### config.mk
export PLATFORM = ihp-sg13g2
export DESIGN_NAME = conv_pool_quant
export DESIGN_NICKNAME = d
export VERILOG_FILES = /design/src/rtl/npu_pkg.sv /design/src/rtl/pool_quant_unit.sv /design/src/rtl/conv_pool_quant.sv
export SDC_FILE = /design/constraint.sdc
export NUM_CORES = 1
export LEC_CHECK = 0
export ABC_AREA = 1
export CORE_MARGIN = 20
export CORE_UTILIZATION = 63
export DETAILED_ROUTE_END_ITERATION = 10
export DONT_BUFFER_PORTS = 1
export GPL_TIMING_DRIVEN = 0
export PLACE_DENSITY_LB_ADDON = 0.08
export SLEW_MARGIN = 25
export SYNTH_ARGS = -nofsm -noshare
export SYNTH_HDL_FRONTEND = slang
export SYNTH_SLANG_ARGS = --single-unit
### constraint.sdc
create_clock -name clk -period 3.2 [get_ports clk]
set_input_delay 0.48 -clock clk [delete_from_list [all_inputs] [get_ports clk]]
set_output_delay 0.48 -clock clk [all_outputs]
set_load 0.1 [all_outputs]
### src/rtl/npu_pkg.sv
// Shared types and constants for the convolution back-end pooling stage.
package npu_pkg;

   localparam int CONV_IN_W = 16;  // element width produced by the tile engine
   localparam int POOL_WIN  = 2;   // pooling window edge (2x2, stride 2)
   localparam int TILE_OUT  = 4;   // bytes emitted per 4x4 tile

   // One 4x4 tile of convolution results, row-major [row][col].
   typedef logic [0:3][0:3][CONV_IN_W-1:0] conv_tile_t;

   typedef enum logic [1:0] {
      IDLE = 2'd0,
      POOL = 2'd1,
      EMIT = 2'd2
   } pool_state_e;

endpackage

### src/rtl/pool_quant_unit.sv
// Combinational max-of-4, right shift and unsigned saturation to OUT_W bits.
module pool_quant_unit #(
   parameter int SHIFT = 4,
   parameter int IN_W  = 16,
   parameter int OUT_W = 8
) (
   input  logic [IN_W-1:0]  a_i,
   input  logic [IN_W-1:0]  b_i,
   input  logic [IN_W-1:0]  c_i,
   input  logic [IN_W-1:0]  d_i,
   output logic [OUT_W-1:0] q_o
);

   // Largest value representable in the output byte.
   localparam logic [IN_W-1:0] SAT_MAX = IN_W'((1 << OUT_W) - 1);

   logic [IN_W-1:0] max_ab;
   logic [IN_W-1:0] max_cd;
   logic [IN_W-1:0] mx;
   logic [IN_W-1:0] shifted;

   // Reduce the window to its maximum, then requantise with saturation.
   always_comb begin
      max_ab  = (a_i > b_i) ? a_i : b_i;
      max_cd  = (c_i > d_i) ? c_i : d_i;
      mx      = (max_ab > max_cd) ? max_ab : max_cd;
      shifted = mx >> SHIFT;
      q_o     = (shifted > SAT_MAX) ? {OUT_W{1'b1}} : shifted[OUT_W-1:0];
   end

endmodule

### src/rtl/conv_pool_quant.sv
// Captures a 4x4 conv tile on conv_done rising edge, 2x2 max-pools and
// requantises it over four cycles, then streams four bytes valid/ready.
module conv_pool_quant
   import npu_pkg::*;
#(
   parameter int SHIFT = 4,
   parameter int IN_W  = 16,
   parameter int OUT_W = 8
) (
   input  logic                        clk,
   input  logic                        rst_n,
   input  logic                        conv_done,
   input  logic [0:3][0:3][IN_W-1:0]   conv_c,
   output logic                        m_valid,
   input  logic                        m_ready,
   output logic [OUT_W-1:0]            m_data,
   output logic                        m_last,
   output logic                        busy,
   output logic                        overrun
);

   pool_state_e state_q, state_d;
   logic [1:0]  k_q, k_d;
   logic [1:0]  e_q, e_d;
   logic        done_q;
   logic        armed_q;
   logic        overrun_q;
   logic        cap_en;
   logic        pool_en;
   logic        tile_evt;

   logic [0:3][0:3][IN_W-1:0]  cap_q;
   logic [0:3][OUT_W-1:0]      pooled_q;

   logic [1:0]       r0, r1, c0, c1;
   logic [IN_W-1:0]  win_a, win_b, win_c, win_d;
   logic [OUT_W-1:0] pool_byte;

   // armed_q suppresses an event on the first edge after reset so that a
   // conv_done still high from before reset is not mistaken for a new tile.
   assign tile_evt = conv_done & ~done_q & armed_q;

   // Select the 2x2 window addressed by k: k[1] picks the row pair, k[0] the column pair.
   always_comb begin
      r0    = {k_q[1], 1'b0};
      r1    = {k_q[1], 1'b1};
      c0    = {k_q[0], 1'b0};
      c1    = {k_q[0], 1'b1};
      win_a = cap_q[r0][c0];
      win_b = cap_q[r0][c1];
      win_c = cap_q[r1][c0];
      win_d = cap_q[r1][c1];
   end

   pool_quant_unit #(
      .SHIFT (SHIFT),
      .IN_W  (IN_W),
      .OUT_W (OUT_W)
   ) u_pq (
      .a_i (win_a),
      .b_i (win_b),
      .c_i (win_c),
      .d_i (win_d),
      .q_o (pool_byte)
   );

   // Next-state logic: capture, four pooling cycles, then four handshaked beats.
   always_comb begin
      state_d = state_q;
      k_d     = k_q;
      e_d     = e_q;
      cap_en  = 1'b0;
      pool_en = 1'b0;
      unique case (state_q)
         IDLE: begin
            if (tile_evt) begin
               cap_en  = 1'b1;
               k_d     = 2'd0;
               state_d = POOL;
            end
         end
         POOL: begin
            pool_en = 1'b1;
            k_d     = k_q + 2'd1;
            if (k_q == 2'd3) begin
               e_d     = 2'd0;
               state_d = EMIT;
            end
         end
         EMIT: begin
            if (m_ready) begin
               e_d = e_q + 2'd1;
               if (e_q == 2'd3) begin
                  state_d = IDLE;
               end
            end
         end
         default: state_d = IDLE;
      endcase
   end

   // State, indices, edge detector and sticky overrun flag.
   always_ff @(posedge clk or negedge rst_n) begin
      if (!rst_n) begin
         state_q   <= IDLE;
         k_q       <= 2'd0;
         e_q       <= 2'd0;
         done_q    <= 1'b0;
         armed_q   <= 1'b0;
         overrun_q <= 1'b0;
      end else begin
         state_q   <= state_d;
         k_q       <= k_d;
         e_q       <= e_d;
         done_q    <= conv_done;
         armed_q   <= 1'b1;
         if (tile_evt && (state_q != IDLE)) begin
            overrun_q <= 1'b1;
         end
      end
   end

   // Tile capture and per-window pooled results.
   always_ff @(posedge clk or negedge rst_n) begin
      if (!rst_n) begin
         cap_q    <= '0;
         pooled_q <= '0;
      end else begin
         if (cap_en) begin
            cap_q <= conv_c;
         end
         if (pool_en) begin
            pooled_q[k_q] <= pool_byte;
         end
      end
   end

   // Stream outputs decode straight from registers; m_ready never reaches m_valid.
   assign m_valid = (state_q == EMIT);
   assign m_data  = pooled_q[e_q];
   assign m_last  = (state_q == EMIT) && (e_q == 2'd3);
   assign busy    = (state_q != IDLE);
   assign overrun = overrun_q;

endmodule
### Yosys cells after proc, flatten, opt, wreduce, memory -nomap -nowiden

Cells that the tools add are included.

| operators by class | value |
|---|---|
| order comparisons | 11 |
| multiplexer cells | 41 |
| reductions and logical operators | 10 |
| equal/unequal tests | 8 |
| $add $sub $neg | 2 |
| bitwise logic cells | 9 |

Operators with widths:

| operator | number |
|---|---|
| $bmux W64 S2 | 2 |
| $mux W64 | 4 |
| $mux W16 | 11 |
| $bmux W16 S2 | 4 |
| $gt A16 B16 Y1 | 3 |
| $bwmux W32 | 1 |
| $mux W8 | 4 |
| $ge A3 B3 Y1 const B | 6 |
| $not A2 Y3 | 6 |
| $bmux W8 S2 | 1 |
| $demux W8 S2 | 1 |
| $mux W2 | 7 |
| $gt A12 B8 Y1 const B | 1 |
| $pmux W2 S2 | 2 |
| $eq A2 B2 Y1 const B | 3 |
| $pmux W2 S3 | 1 |
| $reduce_bool A2 Y1 | 3 |
| $add A2 B1 Y2 const B | 2 |
| $ne A2 B1 Y1 const B | 2 |
| $ne A2 B2 Y1 const B | 2 |
| $reduce_and A4 Y1 | 1 |
| $logic_and A1 B1 Y1 | 3 |
| $lt A3 B1 Y1 const B | 1 |
| $mux W1 | 3 |
| other kinds (6) | 7 |

| storage, ports and cells | value |
|---|---|
| flip-flop bits (word level) | 297 |
| output and inout port bits | 12 |

### Logic depth before layout (Yosys ltp)

Gate-level depths: netlist of run 1.

| logic depth | value |
|---|---|
| depth after elaboration | 14 |
| gate-level depth with buffers | 41 |
| depth with buffers taken out | 33 |

### Modules after synthesis

From an unflattened synthesis of run 1, not the netlist that was laid out.

| second synthesis, totals | value |
|---|---|
| cells, all modules | 1983 |
| area total of the unflattened synthesis | 28901.2 µm² |

Modules (own cells, without submodules):

| module | cells an instance | instances | area an instance (µm²) |
|---|---|---|---|
| conv_pool_quant | 1569 | 1 | 25452.2 |
| pool_quant_unit | 414 | 1 | 3449.1 |

### Worst setup path after synthesis of run 1

Ideal clock, no wire load.

| path | value |
|---|---|
| path type | flip-flop to flip-flop |
| from | reg k_q[1] |
| to | reg pooled_q[10] (netlist name) |
| data arrival time | 2.635 ns |
| required time | 3.082 ns |
| slack | 0.446 ns |
| period minus slack after synthesis | 2.754 ns |
| stages on the path, launching flop included | 35 |
| path through | dfrbpq_1 -> buf_16 -> nand2_2 -> buf_8 -> buf_16 -> buf_16 -> o21ai_1 -> nor2_2 -> nand2_1 -> and2_1 -> nand3_1 -> nor2_2 -> nand2_2 -> nand2_2 -> buf_8 -> nand2_2 -> buf_8 -> buf_16 -> o21ai_1 -> nor2_1 -> nor2_2 -> nor2b_2 -> nand2_2 -> nor2b_2 -> nor2_1 -> nand2_2 -> buf_8 -> nand2_2 -> buf_8 -> nand2_2 -> nand3_1 -> buf_4 -> buf_16 -> nor3_2 -> nor2b_1 |

| between the ends | value |
|---|---|
| word-level cells in the longest chain between the ends | 14 |
| elaborated cells between the ends (all ways) | 35 |
| classes of those cells | order compare: 6; mux: 25; bitwise: 3; reduce/logical: 1 |

Ends and longest elaborated chain:

| what | RTL line | RTL |
|---|---|---|
| from (decl) | conv_pool_quant.sv:23 | `logic [1:0] k_q, k_d;` |
| from (signal assigned) | conv_pool_quant.sv:113 | `k_q <= k_d;` |
| $not A2 Y3, on equally long branches | - |  |
| $bmux W64 S2, on equally long branches | - |  |
| $mux W64, on equally long branches (2 in a row) | - |  |
| $bmux W16 S2, on equally long branches | - |  |
| $mux W16, on equally long branches (2 in a row) | - |  |
| $gt A16 B16 Y1, on equally long branches | pool_quant_unit.sv:24, pool_quant_unit.sv:25 |  |
| $mux W16, on equally long branches | pool_quant_unit.sv:24, pool_quant_unit.sv:25 |  |
| $gt A16 B16 Y1 | pool_quant_unit.sv:26 | `mx = (max_ab > max_cd) ? max_ab : max_cd;` |
| $mux W16 | pool_quant_unit.sv:26 |  |
| $gt A12 B8 Y1 | pool_quant_unit.sv:28 | `q_o = (shifted > SAT_MAX) ? {OUT_W{1'b1}} : shifted[OUT_W-1:0];` |
| $mux W8 | pool_quant_unit.sv:28 |  |
| $bwmux W32 (*) | conv_pool_quant.sv:133 | `pooled_q[k_q] <= pool_byte;` |
| to (signal, indexed assignment) | conv_pool_quant.sv:133 |  |
| to (decl) | conv_pool_quant.sv:33 | `logic [0:3][OUT_W-1:0] pooled_q;` |

Mark *: on every way between the ends. The rest lies on a longest branch, timed or not. The select of a mux whose other input is x is not followed.
A chain may end at the register's enable or synchronous reset.

### Worst setup path after layout of run 1

| path | value |
|---|---|
| from | reg k_q[1] |
| to | reg pooled_q[8] (netlist name) |

Same word-level chain as after synthesis.

==> flow_summary_export.csv, run 1 <==
group,metric,value,unit
detailed_routing,highest_layer,"Metal5",
setup_path,crit_arrival,4070,ps
sta,finalClockSkew,14.4,ps
placed_design,portBuffers,0,
placed_design,routabilityCongestion,0.561,
min_path,hold_start,"conv_done",
final_layout,nets,2421,
detailed_routing,wl_metal4,8.36,mm
placed_design,place_area,30800,sq um
sta,max_slew_margin,61.0,%
placed_design,hpwl,63.4,mm
sta,period_share,122,%
min_path,hold_end,"done_q",
clock_tree,holdBufCountCts,0,
placed_design,place_inst,1953,
logic_synthesis,synth.most_common_cell,"dfrbpq_1",
sta,grt_setup_unrepaired,"yes",
clock_tree,cts_buffers,47,
clock_tree,worstSkewPairLatency,320,ps
sta,worst_slew_pin_slew,978,ps
sta,drv_fanout,0,
setup_path,cp_common_cell,"buf_1",
setup_path,cpLargestDelayFamily,"buffers and inverters",
global_routing,grt_pass1_vias,14200,
global_routing,gr-total-overflow,0,
die,die_h,259,um
die,core_region_area,47000,sq um
clock_tree,cts_buffer_depth,3,
detailed_routing,wl_metal3,37.9,mm
clock_tree,cts-root-buf,"buf_8",
sta,worst_slack,-697,ps
setup_path,cp_slowest_stage_delay,210,ps
min_path,min_path_cells,0,
status,violations,"setup timing",
final_layout,syn2layout_area_growth,18.1,%
sta,fin_crit,3900,ps
detailed_routing,dr.first_iter.drc_count,1253,
status,outcome,"finished with violations",
logic_synthesis,ys_types,33,
setup_path,r2r-start,"k_q[1]",
logic_synthesis,syn_nets,2116,
sta,drv_slew,0,
setup_path,cp_max_fo,8,
setup_path,reg2reg_slack,-700,ps
final_layout,diodes,0,
detailed_routing,viasPerCell,6.71,
die,n_tap_cell,0,
global_routing,antenna_found_initial,0,
final_layout,drive_gt1_share,18.3,%
global_routing,grt.total_usage,16.3,%
die,num_rows,57,
detailed_routing,metal2_length,38.4,mm
placed_design,pre_cts_slack,-2290,ps
logic_synthesis,synth.area.top_cells,"dfrbpq_1 (48%), mux2_1 (11%), nand2_1 (7.0%), nor2_1 (6.2%), a21oi_1 (3.8%)",
detailed_routing,dr.pass1.iters,5,
setup_path,crit_path_end_kind,"flip-flop",
setup_path,cp_slowest_cell,"dfrbpq_2",
setup_path,startpoint_type,"flip-flop",
global_routing,grt_pass1_wl,118,mm
clock_tree,cts.sinks,297,
logic_synthesis,ys_seq_area_share,48.4,%
clock_tree,clk_transition_reported_paths,30,ps
global_routing,grt_max_degree,298,
die,ios,272,
sta,hold_viol_final,0,
logic_synthesis,netlist_instances,1856,
logic_synthesis,ys.flop_type,"dfrbpq_1",
detailed_routing,ant_nets,0,
setup_path,reg2regPathDepth,43,
setup_path,criticalPathCategory,"flip-flop to flip-flop",
setup_path,startpoint,"k_q[1]",
logic_synthesis,yosys.area.top_type,"dfrbpq_1",
die,die_width,259,um
setup_path,critPathBufInv,26,
min_path,hp-class,"input pin to flip-flop",
logic_synthesis,synth_common_cells,"dfrbpq_1 (297), nand2_1 (289), nor2_1 (259), mux2_1 (176), inv_1 (155)",
run,drv_cap,0,
logic_synthesis,synth.cell_area,30100,sq um
sta,setup_viol,32,
die,dieArea,66800,sq um
sta,fmax,257,MHz
logic_synthesis,yosysTopAreaCellShare,48.4,%
logic_synthesis,yosysWarningCount,1,
final_layout,design_area,35500,sq um
detailed_routing,drc,0,
detailed_routing,finalWirelength,84.8,mm
final_layout,final_cells,2163,
clock_tree,cts_tree,"done",
detailed_routing,num_vias,14500,
detailed_routing,wl_per_cell,39.2,um
die,start_util,64.1,%
logic_synthesis,ys_ff_latch,297,
setup_path,worstPathRequired,3380,ps
clock_tree,cts_max_level,3,
setup_path,rr_endpoint,"pooled_q[8]",
logic_synthesis,syn_avg_cell_area,16.2,sq um
==> layer usage <==
| layer | vias up | global-route usage, % |
|---|---|---|
| Metal4 | 26 | 2.20 |
| Metal5 | - | 0 |
| Metal2 | 6803 | 38.3 |
| Metal1 | 6810 | - |
| Metal3 | 884 | 26.1 |
==> cell type report <==
cell class	count	area, sq um
clock inverter	1	5.44
clock buffer	50	2070
timing repair buffer	263	3200
inverter	161	920
multi-input combinational	1289	13100
buffer	101	1640
sequential	297	14600
tie	1	7.26
fill	1898	11400
==> kinds of logic after synthesis <==
kind of cell | synth area share, %
AOI/OAI and AO/OA | 6.80
xor gates and xnor gates | 0.289
buffers and inverters | 8.91
DFF | 48.4
muxes | 10.6
other | 0.0241
and+or+nand+nor | 25.0
==> sequential cells by signal, summed over array words and instances (netlist names) <==
name,count
overrun,1
done_q,1
k_q,2
pooled_q,32
cap_q,256
state_q,2
armed_q,1
e_q,2
==> stage by stage <==
stage | utilization (%) | hold WS (ps) | setup TNS (ps)
after detailed placement | 65.6 | 280 | -69810
final | 75.7 | 196 | -20640
after floorplan | - | 266 | 0
after global routing | 75.7 | 154 | -29460
after CTS | 74.5 | 178 | -12690
after global placement | 64.1 | 276 | -1110
==> worst max path at each step <==
stage,to,slack [ps],cells past startpoint
2_1_floorplan,pooled_q[10],450,34
3_3_place_gp,pooled_q[1],-50,35
3_5_place_dp,pooled_q[8],-2290,45
4_1_cts,pooled_q[8],-440,42
5_1_grt,pooled_q[8],-950,46
6_report,pooled_q[8],-700,43
==> worst register-to-register path, delay by kind of cell (launching register included) <==
kind | cells | stage delay [ps]
AO/OA/AOI/OAI | 2 | 150
buffers and inverters | 26 | 2190
flip-flops | 1 | 210
AND/OR/NAND/NOR | 15 | 1250
==> placed cells by master (no fill, tap or decap), types with 49 or more instances in the layout <==
cell,count
nand2b_1,55
buf_16,74
nor2_1,238
nand2_2,73
o21ai_1,64
buf_8,49
buf_1,225
mux2_1,176
nand3_1,62
dfrbpq_1,295
inv_1,154
nor2b_1,54
a21oi_1,117
nand2_1,259
nor2_2,54
==> what timing repair did <==
item | CTS | global route
gates resized for setup | 196 | 53
endpoints found under the setup margin | 32 | 32
setup buffers | 139 | 52
pin swaps | 71 | 41
Power of run 1 is not shown: default switching activity piles up to over one toggle a cycle in this logic, so the estimate is an artifact.
==> run 2: changes to the inputs <==
GPL_TIMING_DRIVEN = default   (was 0)
==> flow_summary_export.csv, run 2 (synthesis gave the netlist of run 1 again) <==
group,metric,value,unit
status,outcome,"complete, no violations",
sta,max_slew_margin,75.3,%
setup_path,r2r-start,"k_q[0]",
min_path,hold_end,"done_q",
final_layout,final_common_cell,"dfrbpq_1",
sta,setup_viol,0,
die,ios,272,
final_layout,largestRegisters,"cap_q x256, pooled_q x32",
global_routing,grt_pass1_vias,12800,
die,num_rows,57,
setup_path,crit_path_end_kind,"flip-flop",
detailed_routing,num_vias,12500,
min_path,hold_start,"conv_done",
sta,hold_viol_final,0,
die,die_h,259,um
setup_path,startpoint_type,"flip-flop",
setup_path,reg2reg_slack,140,ps
placed_design,routabilityCongestion,0.561,
final_layout,post-route-util,69.8,%
final_layout,seqCellArea,14600,sq um
setup_path,reg2regPathDepth,34,
final_layout,drive_gt1_share,16.4,%
sta,finalClockSkew,10.2,ps
placed_design,portBuffers,0,
detailed_routing,drc,0,
global_routing,grt_max_degree,298,
sta,worst_slew_pin_slew,620,ps
detailed_routing,viasPerCell,6.25,
final_layout,diodes,0,
detailed_routing,ant_nets,0,
die,core_region_area,47000,sq um
detailed_routing,dr.pass1.iters,5,
detailed_routing,finalWirelength,63.1,mm
setup_path,criticalPathCategory,"flip-flop to flip-flop",
global_routing,gr-total-overflow,0,
run,drv_cap,0,
die,start_util,64.1,%
detailed_routing,dr.first_iter.drc_count,657,
clock_tree,holdBufCountCts,0,
setup_path,rr_endpoint,"pooled_q[15]",
sta,holdWs,210,ps
final_layout,multiInputGateArea,13100,sq um
final_layout,nets,2261,
final_layout,design_area,32800,sq um
setup_path,cp_slowest_cell,"dfrbpq_2",
final_layout,final_cell_mix,"dfrbpq_1 (295), nand2_1 (250), nor2_1 (241)",
setup_path,cp_max_fo,8,
final_layout,largest_register,"cap_q",
setup_path,critPathBufInv,7,
sta,fin_crit,3060,ps
setup_path,worstPathRequired,3390,ps
final_layout,nFillCells,2209,
placed_design,place_area,29800,sq um
global_routing,grt_pass1_wl,92.5,mm
clock_tree,cts.sinks,297,
die,dieArea,66800,sq um
setup_path,crit_arrival,3250,ps
placed_design,place_inst,1921,
sta,drv_fanout,0,
placed_design,hpwl,49.5,mm
global_routing,grt.total_usage,12.1,%
min_path,hp-class,"input pin to flip-flop",
final_layout,syn2layout_area_growth,8.96,%
detailed_routing,wl_per_cell,31.5,um
setup_path,cp_common_cell,"nand2_2",
sta,fmax,326,MHz
setup_path,cp_slowest_stage_delay,230,ps
setup_path,cpLargestDelayFamily,"simple AND/OR/NAND/NOR gates",
global_routing,antenna_found_initial,0,
final_layout,largest_reg_flops,256,
sta,period_share,95.7,%
clock_tree,cts_max_level,3,
sta,drv_slew,0,
clock_tree,clk_transition_reported_paths,30,ps
final_layout,final_cells,2003,
clock_tree,cts_tree,"done",
clock_tree,cts_buffer_depth,3,
clock_tree,worstSkewPairLatency,310,ps
die,n_tap_cell,0,
clock_tree,cts-root-buf,"buf_8",
die,die_width,259,um
clock_tree,cts_buffers,47,
min_path,min_path_cells,0,
[run 2: changes by cell type in the layout (fill, tap and decap cells not counted), moves of 4 or more]
cell     previous run  this run
a21oi_2            12         4
buf_2              36        30
nor3_1             27        23
buf_4              30        22
a21oi_1           117       125
nor3_2             36        40
buf_1             225       131
nand2_2            73        82
buf_8              49        29
buf_16             74        42
nand2_1           259       250
[run 2: what timing repair did]
item / in CTS / in global routing
setup buffers: 1 / 30
pin swaps: 1 / 34
setup endpoints to repair: 32 / 32
resized for setup: 3 / 131
[run 2: worst register-to-register path, delay by kind of cell, from the launching register on]
family	cells	stage delay, ps
flops	1	230
simple gates	26	1790
buf+inv	7	840
compound gates	1	60
[run 2: final cells by class]
class | instances | area share (%)
clock buffer | 50 | 6.32
timing repair buffer | 204 | 6.28
clock inverter | 1 | 0.0166
multi-input combinational | 1289 | 40.1
sequential | 297 | 44.4
inverter | 161 | 2.88
tie | 1 | 0.0221
[run 2: stage by stage]
stage                     setup TNS, ps  setup slack [ps]
after global routing              -1330             -61.8
after global placement            -1.77             -1.10
after detailed placement          -2660              -104
final                                 0               137
after floorplan                       0               446
after CTS                             0              3.86
[run 2: worst max-delay path by stage]
stage,from,slack [ps],depth (start not counted),endpoint
3_3_place_gp,k_q[0],-1,33,pooled_q[7]
6_report,k_q[0],140,34,pooled_q[15]
2_1_floorplan,k_q[1],450,34,pooled_q[10]
3_5_place_dp,k_q[1],-100,32,pooled_q[22]
5_1_grt,k_q[1],-60,37,pooled_q[13]
4_1_cts,k_q[0],4,30,pooled_q[7]
[run 2: metal layers]
layer / routed length (um) / vias up / part of all wire (%) / global-route usage, %
Metal1: - / 6484 / - / -
Metal3: 29000 / 247 / 46 / 20.2
Metal2: 32300 / 5783 / 51 / 29.0
Metal5: 0 / - / 0 / 0
Metal4: 1810 / 0 / 2.9 / 0.203
Power of run 2 is left out for the same reason.
==> run 3: changes to the inputs <==
ABC_AREA = default   (was 1)
CORE_UTILIZATION = 62   (was 63)
==> flow_summary_export.csv, run 3 <==
group,metric,value,unit
setup_path,cp_slowest_cell,"mux4_1",
final_layout,final_cell_mix,"mux2_1 (315), dfrbpq_1 (296), buf_1 (107)",
final_layout,final_common_cell,"mux2_1",
placed_design,routabilityCongestion,0.562,
die,die_width,249,um
clock_tree,cts_max_level,3,
die,num_rows,54,
die,n_tap_cell,0,
setup_path,cp_slowest_stage_delay,270,ps
final_layout,syn2layout_area_growth,10.3,%
clock_tree,cts_buffer_depth,3,
setup_path,startpoint_type,"flip-flop",
clock_tree,cts-root-buf,"buf_8",
setup_path,cp_max_fo,8,
detailed_routing,wl_per_cell,42.0,um
clock_tree,holdBufCountCts,0,
setup_path,crit_path_end_kind,"flip-flop",
final_layout,largest_reg_flops,256,
logic_synthesis,ys_seq_area_share,54.0,%
sta,max_slew_margin,76.1,%
logic_synthesis,synth.area.top_cells,"dfrbpq_1 (54%), mux2_1 (21%), mux4_1 (10%), nand2b_1 (1.5%), xor2_1 (1.2%)",
logic_synthesis,ys_types,35,
clock_tree,cts_tree,"done",
final_layout,drive_gt1_share,9.38,%
die,die_h,249,um
die,ios,272,
setup_path,rr_endpoint,"pooled_q[29]",
die,start_util,63.4,%
detailed_routing,num_vias,8461,
global_routing,grt_pass1_wl,72.0,mm
min_path,hp-class,"input pin to flip-flop",
status,outcome,"complete, no violations",
sta,worst_slew_pin_slew,598,ps
logic_synthesis,synth_common_cells,"mux2_1 (319), dfrbpq_1 (297), mux4_1 (72), nand2b_1 (45), buf_1 (40)",
detailed_routing,viasPerCell,7.15,
min_path,hold_end,"done_q",
sta,setup_total_negative_slack,0,ps
setup_path,reg2regPathDepth,20,
sta,setup_viol,0,
final_layout,largestRegisters,"cap_q x256, pooled_q x32",
sta,drv_fanout,0,
clock_tree,worstSkewPairLatency,310,ps
logic_synthesis,ys_ff_latch,297,
detailed_routing,drc,0,
final_layout,diodes,0,
logic_synthesis,yosys.area.top_type,"dfrbpq_1",
clock_tree,cts.sinks,297,
setup_path,r2r-start,"k_q[1]",
setup_path,worstPathRequired,3350,ps
logic_synthesis,netlist_instances,1053,
detailed_routing,dr.first_iter.drc_count,495,
logic_synthesis,ys.flop_type,"dfrbpq_1",
clock_tree,cts_buffers,47,
min_path,min_path_cells,0,
sta,fin_crit,3150,ps
final_layout,largest_register,"cap_q",
die,dieArea,61800,sq um
setup_path,critPathBufInv,6,
global_routing,gr-total-overflow,0,
setup_path,crit_arrival,3300,ps
global_routing,grt_pass1_vias,9234,
logic_synthesis,yosysTopAreaCellShare,54.0,%
die,core_region_area,42500,sq um
logic_synthesis,syn_nets,1313,
sta,hold_viol_final,0,
setup_path,cp_common_cell,"a221oi_1",
final_layout,post-route-util,70.0,%
global_routing,antenna_found_initial,0,
sta,period_share,98.5,%
detailed_routing,dr.pass1.iters,4,
logic_synthesis,yosysWarningCount,1,
logic_synthesis,syn_avg_cell_area,25.6,sq um
sta,fmax,317,MHz
sta,grt_setup_unrepaired,"yes",
logic_synthesis,synth.cell_area,27000,sq um
global_routing,grt.total_usage,10.4,%
logic_synthesis,synth.most_common_cell,"mux2_1",
setup_path,reg2reg_slack,50,ps
run,drv_cap,0,
sta,drv_slew,0,
setup_path,worstPathCellList,"buf_16, buf_4, mux4_1, xnor2_1, nand4_1, nor4_2, a221oi_1, o21ai_1, buf_2, buf_1, mux2_2, xor2_1, or4_1, a221oi_1, o21ai_1, a22oi_1, buf_4, buf_2, nor4_2, a221oi_1",
setup_path,criticalPathCategory,"flip-flop to flip-flop",
sta,finalClockSkew,10.6,ps
setup_path,cpLargestDelayFamily,"buffers and inverters",
detailed_routing,finalWirelength,49.7,mm
placed_design,hpwl,38.3,mm
detailed_routing,ant_nets,0,
global_routing,grt_max_degree,298,
min_path,hold_start,"conv_done",
placed_design,portBuffers,0,
final_layout,nets,1442,
clock_tree,clk_transition_reported_paths,30,ps
[run 3: logic make-up (layout without fill, tap and decap cells)]
kind of cell,count (synthesis),in the layout,share of synthesized area (%)
xor+xnor,38,38,2.05
compound gates,64,64,2.57
simple gates,158,158,5.52
other cells,1,1,0.0269
flops,297,297,54.0
buf+inv,98,229,3.78
mux,397,397,32.1
[run 3: through the flow]
| stage | hold slack, ps | instances | worst slack (ps) | area (sq um) |
|---|---|---|---|---|
| detailed placement | 310 | 1103 | -75.5 | 27200 |
| global route | 163 | 1184 | -174 | 29700 |
| finish | 202 | 1184 | 46.6 | 29700 |
| global placement | 305 | 1103 | 19.8 | 27200 |
| floorplan | 281 | 1053 | 378 | 27000 |
| CTS | 178 | 1162 | 3.65 | 29400 |
[run 3: worst reg2reg max path, stage by stage, from the launching register on]
cell and delay (ps):
dfrbpq_2 210, buf_16 100, buf_4 160, mux4_1 270, xnor2_1 90, nand4_1 170, nor4_2 160, a221oi_1 60
o21ai_1 160, buf_2 150, buf_1 90, mux2_2 180, xor2_1 100, or4_1 230, a221oi_1 120, o21ai_1 100
a22oi_1 170, buf_4 180, buf_2 120, nor4_2 50, a221oi_1 130
[run 3: what timing repair did]
item,in CTS,in global routing
resized for setup,5,24
setup buffers,8,23
setup endpoints to repair,30,32
hold endpoints to repair,0,0
pin swaps,3,14
[run 3: per-layer routing]
layer,vias to the layer above,track usage (%),wire (um)
Metal3,95,17.7,23600
Metal1,4431,-,-
Metal5,-,0,0
Metal4,0,0.0355,609
Metal2,3935,24.5,25500
[run 3: worst max-delay path by stage]
stage,startpoint,end,slack [ps],cells after the start
after detailed placement,k_q[1],pooled_q[29],-80,21
final,k_q[1],pooled_q[29],50,20
after global routing,k_q[1],pooled_q[29],-170,20
after global placement,k_q[1],pooled_q[29],20,21
after CTS,k_q[1],pooled_q[8],4,19
after floorplan,k_q[1],pooled_q[13],380,20
[run 3: cell type report]
| class | instances | area (sq um) |
|---|---|---|
| clock inverter | 1 | 5.44 |
| sequential | 297 | 14600 |
| timing repair buffer | 143 | 1450 |
| fill | 1750 | 12800 |
| tie | 1 | 7.26 |
| clock buffer | 50 | 2070 |
| multi-input combinational | 657 | 11500 |
| inverter | 35 | 191 |
Power of run 3 is left out for the same reason.
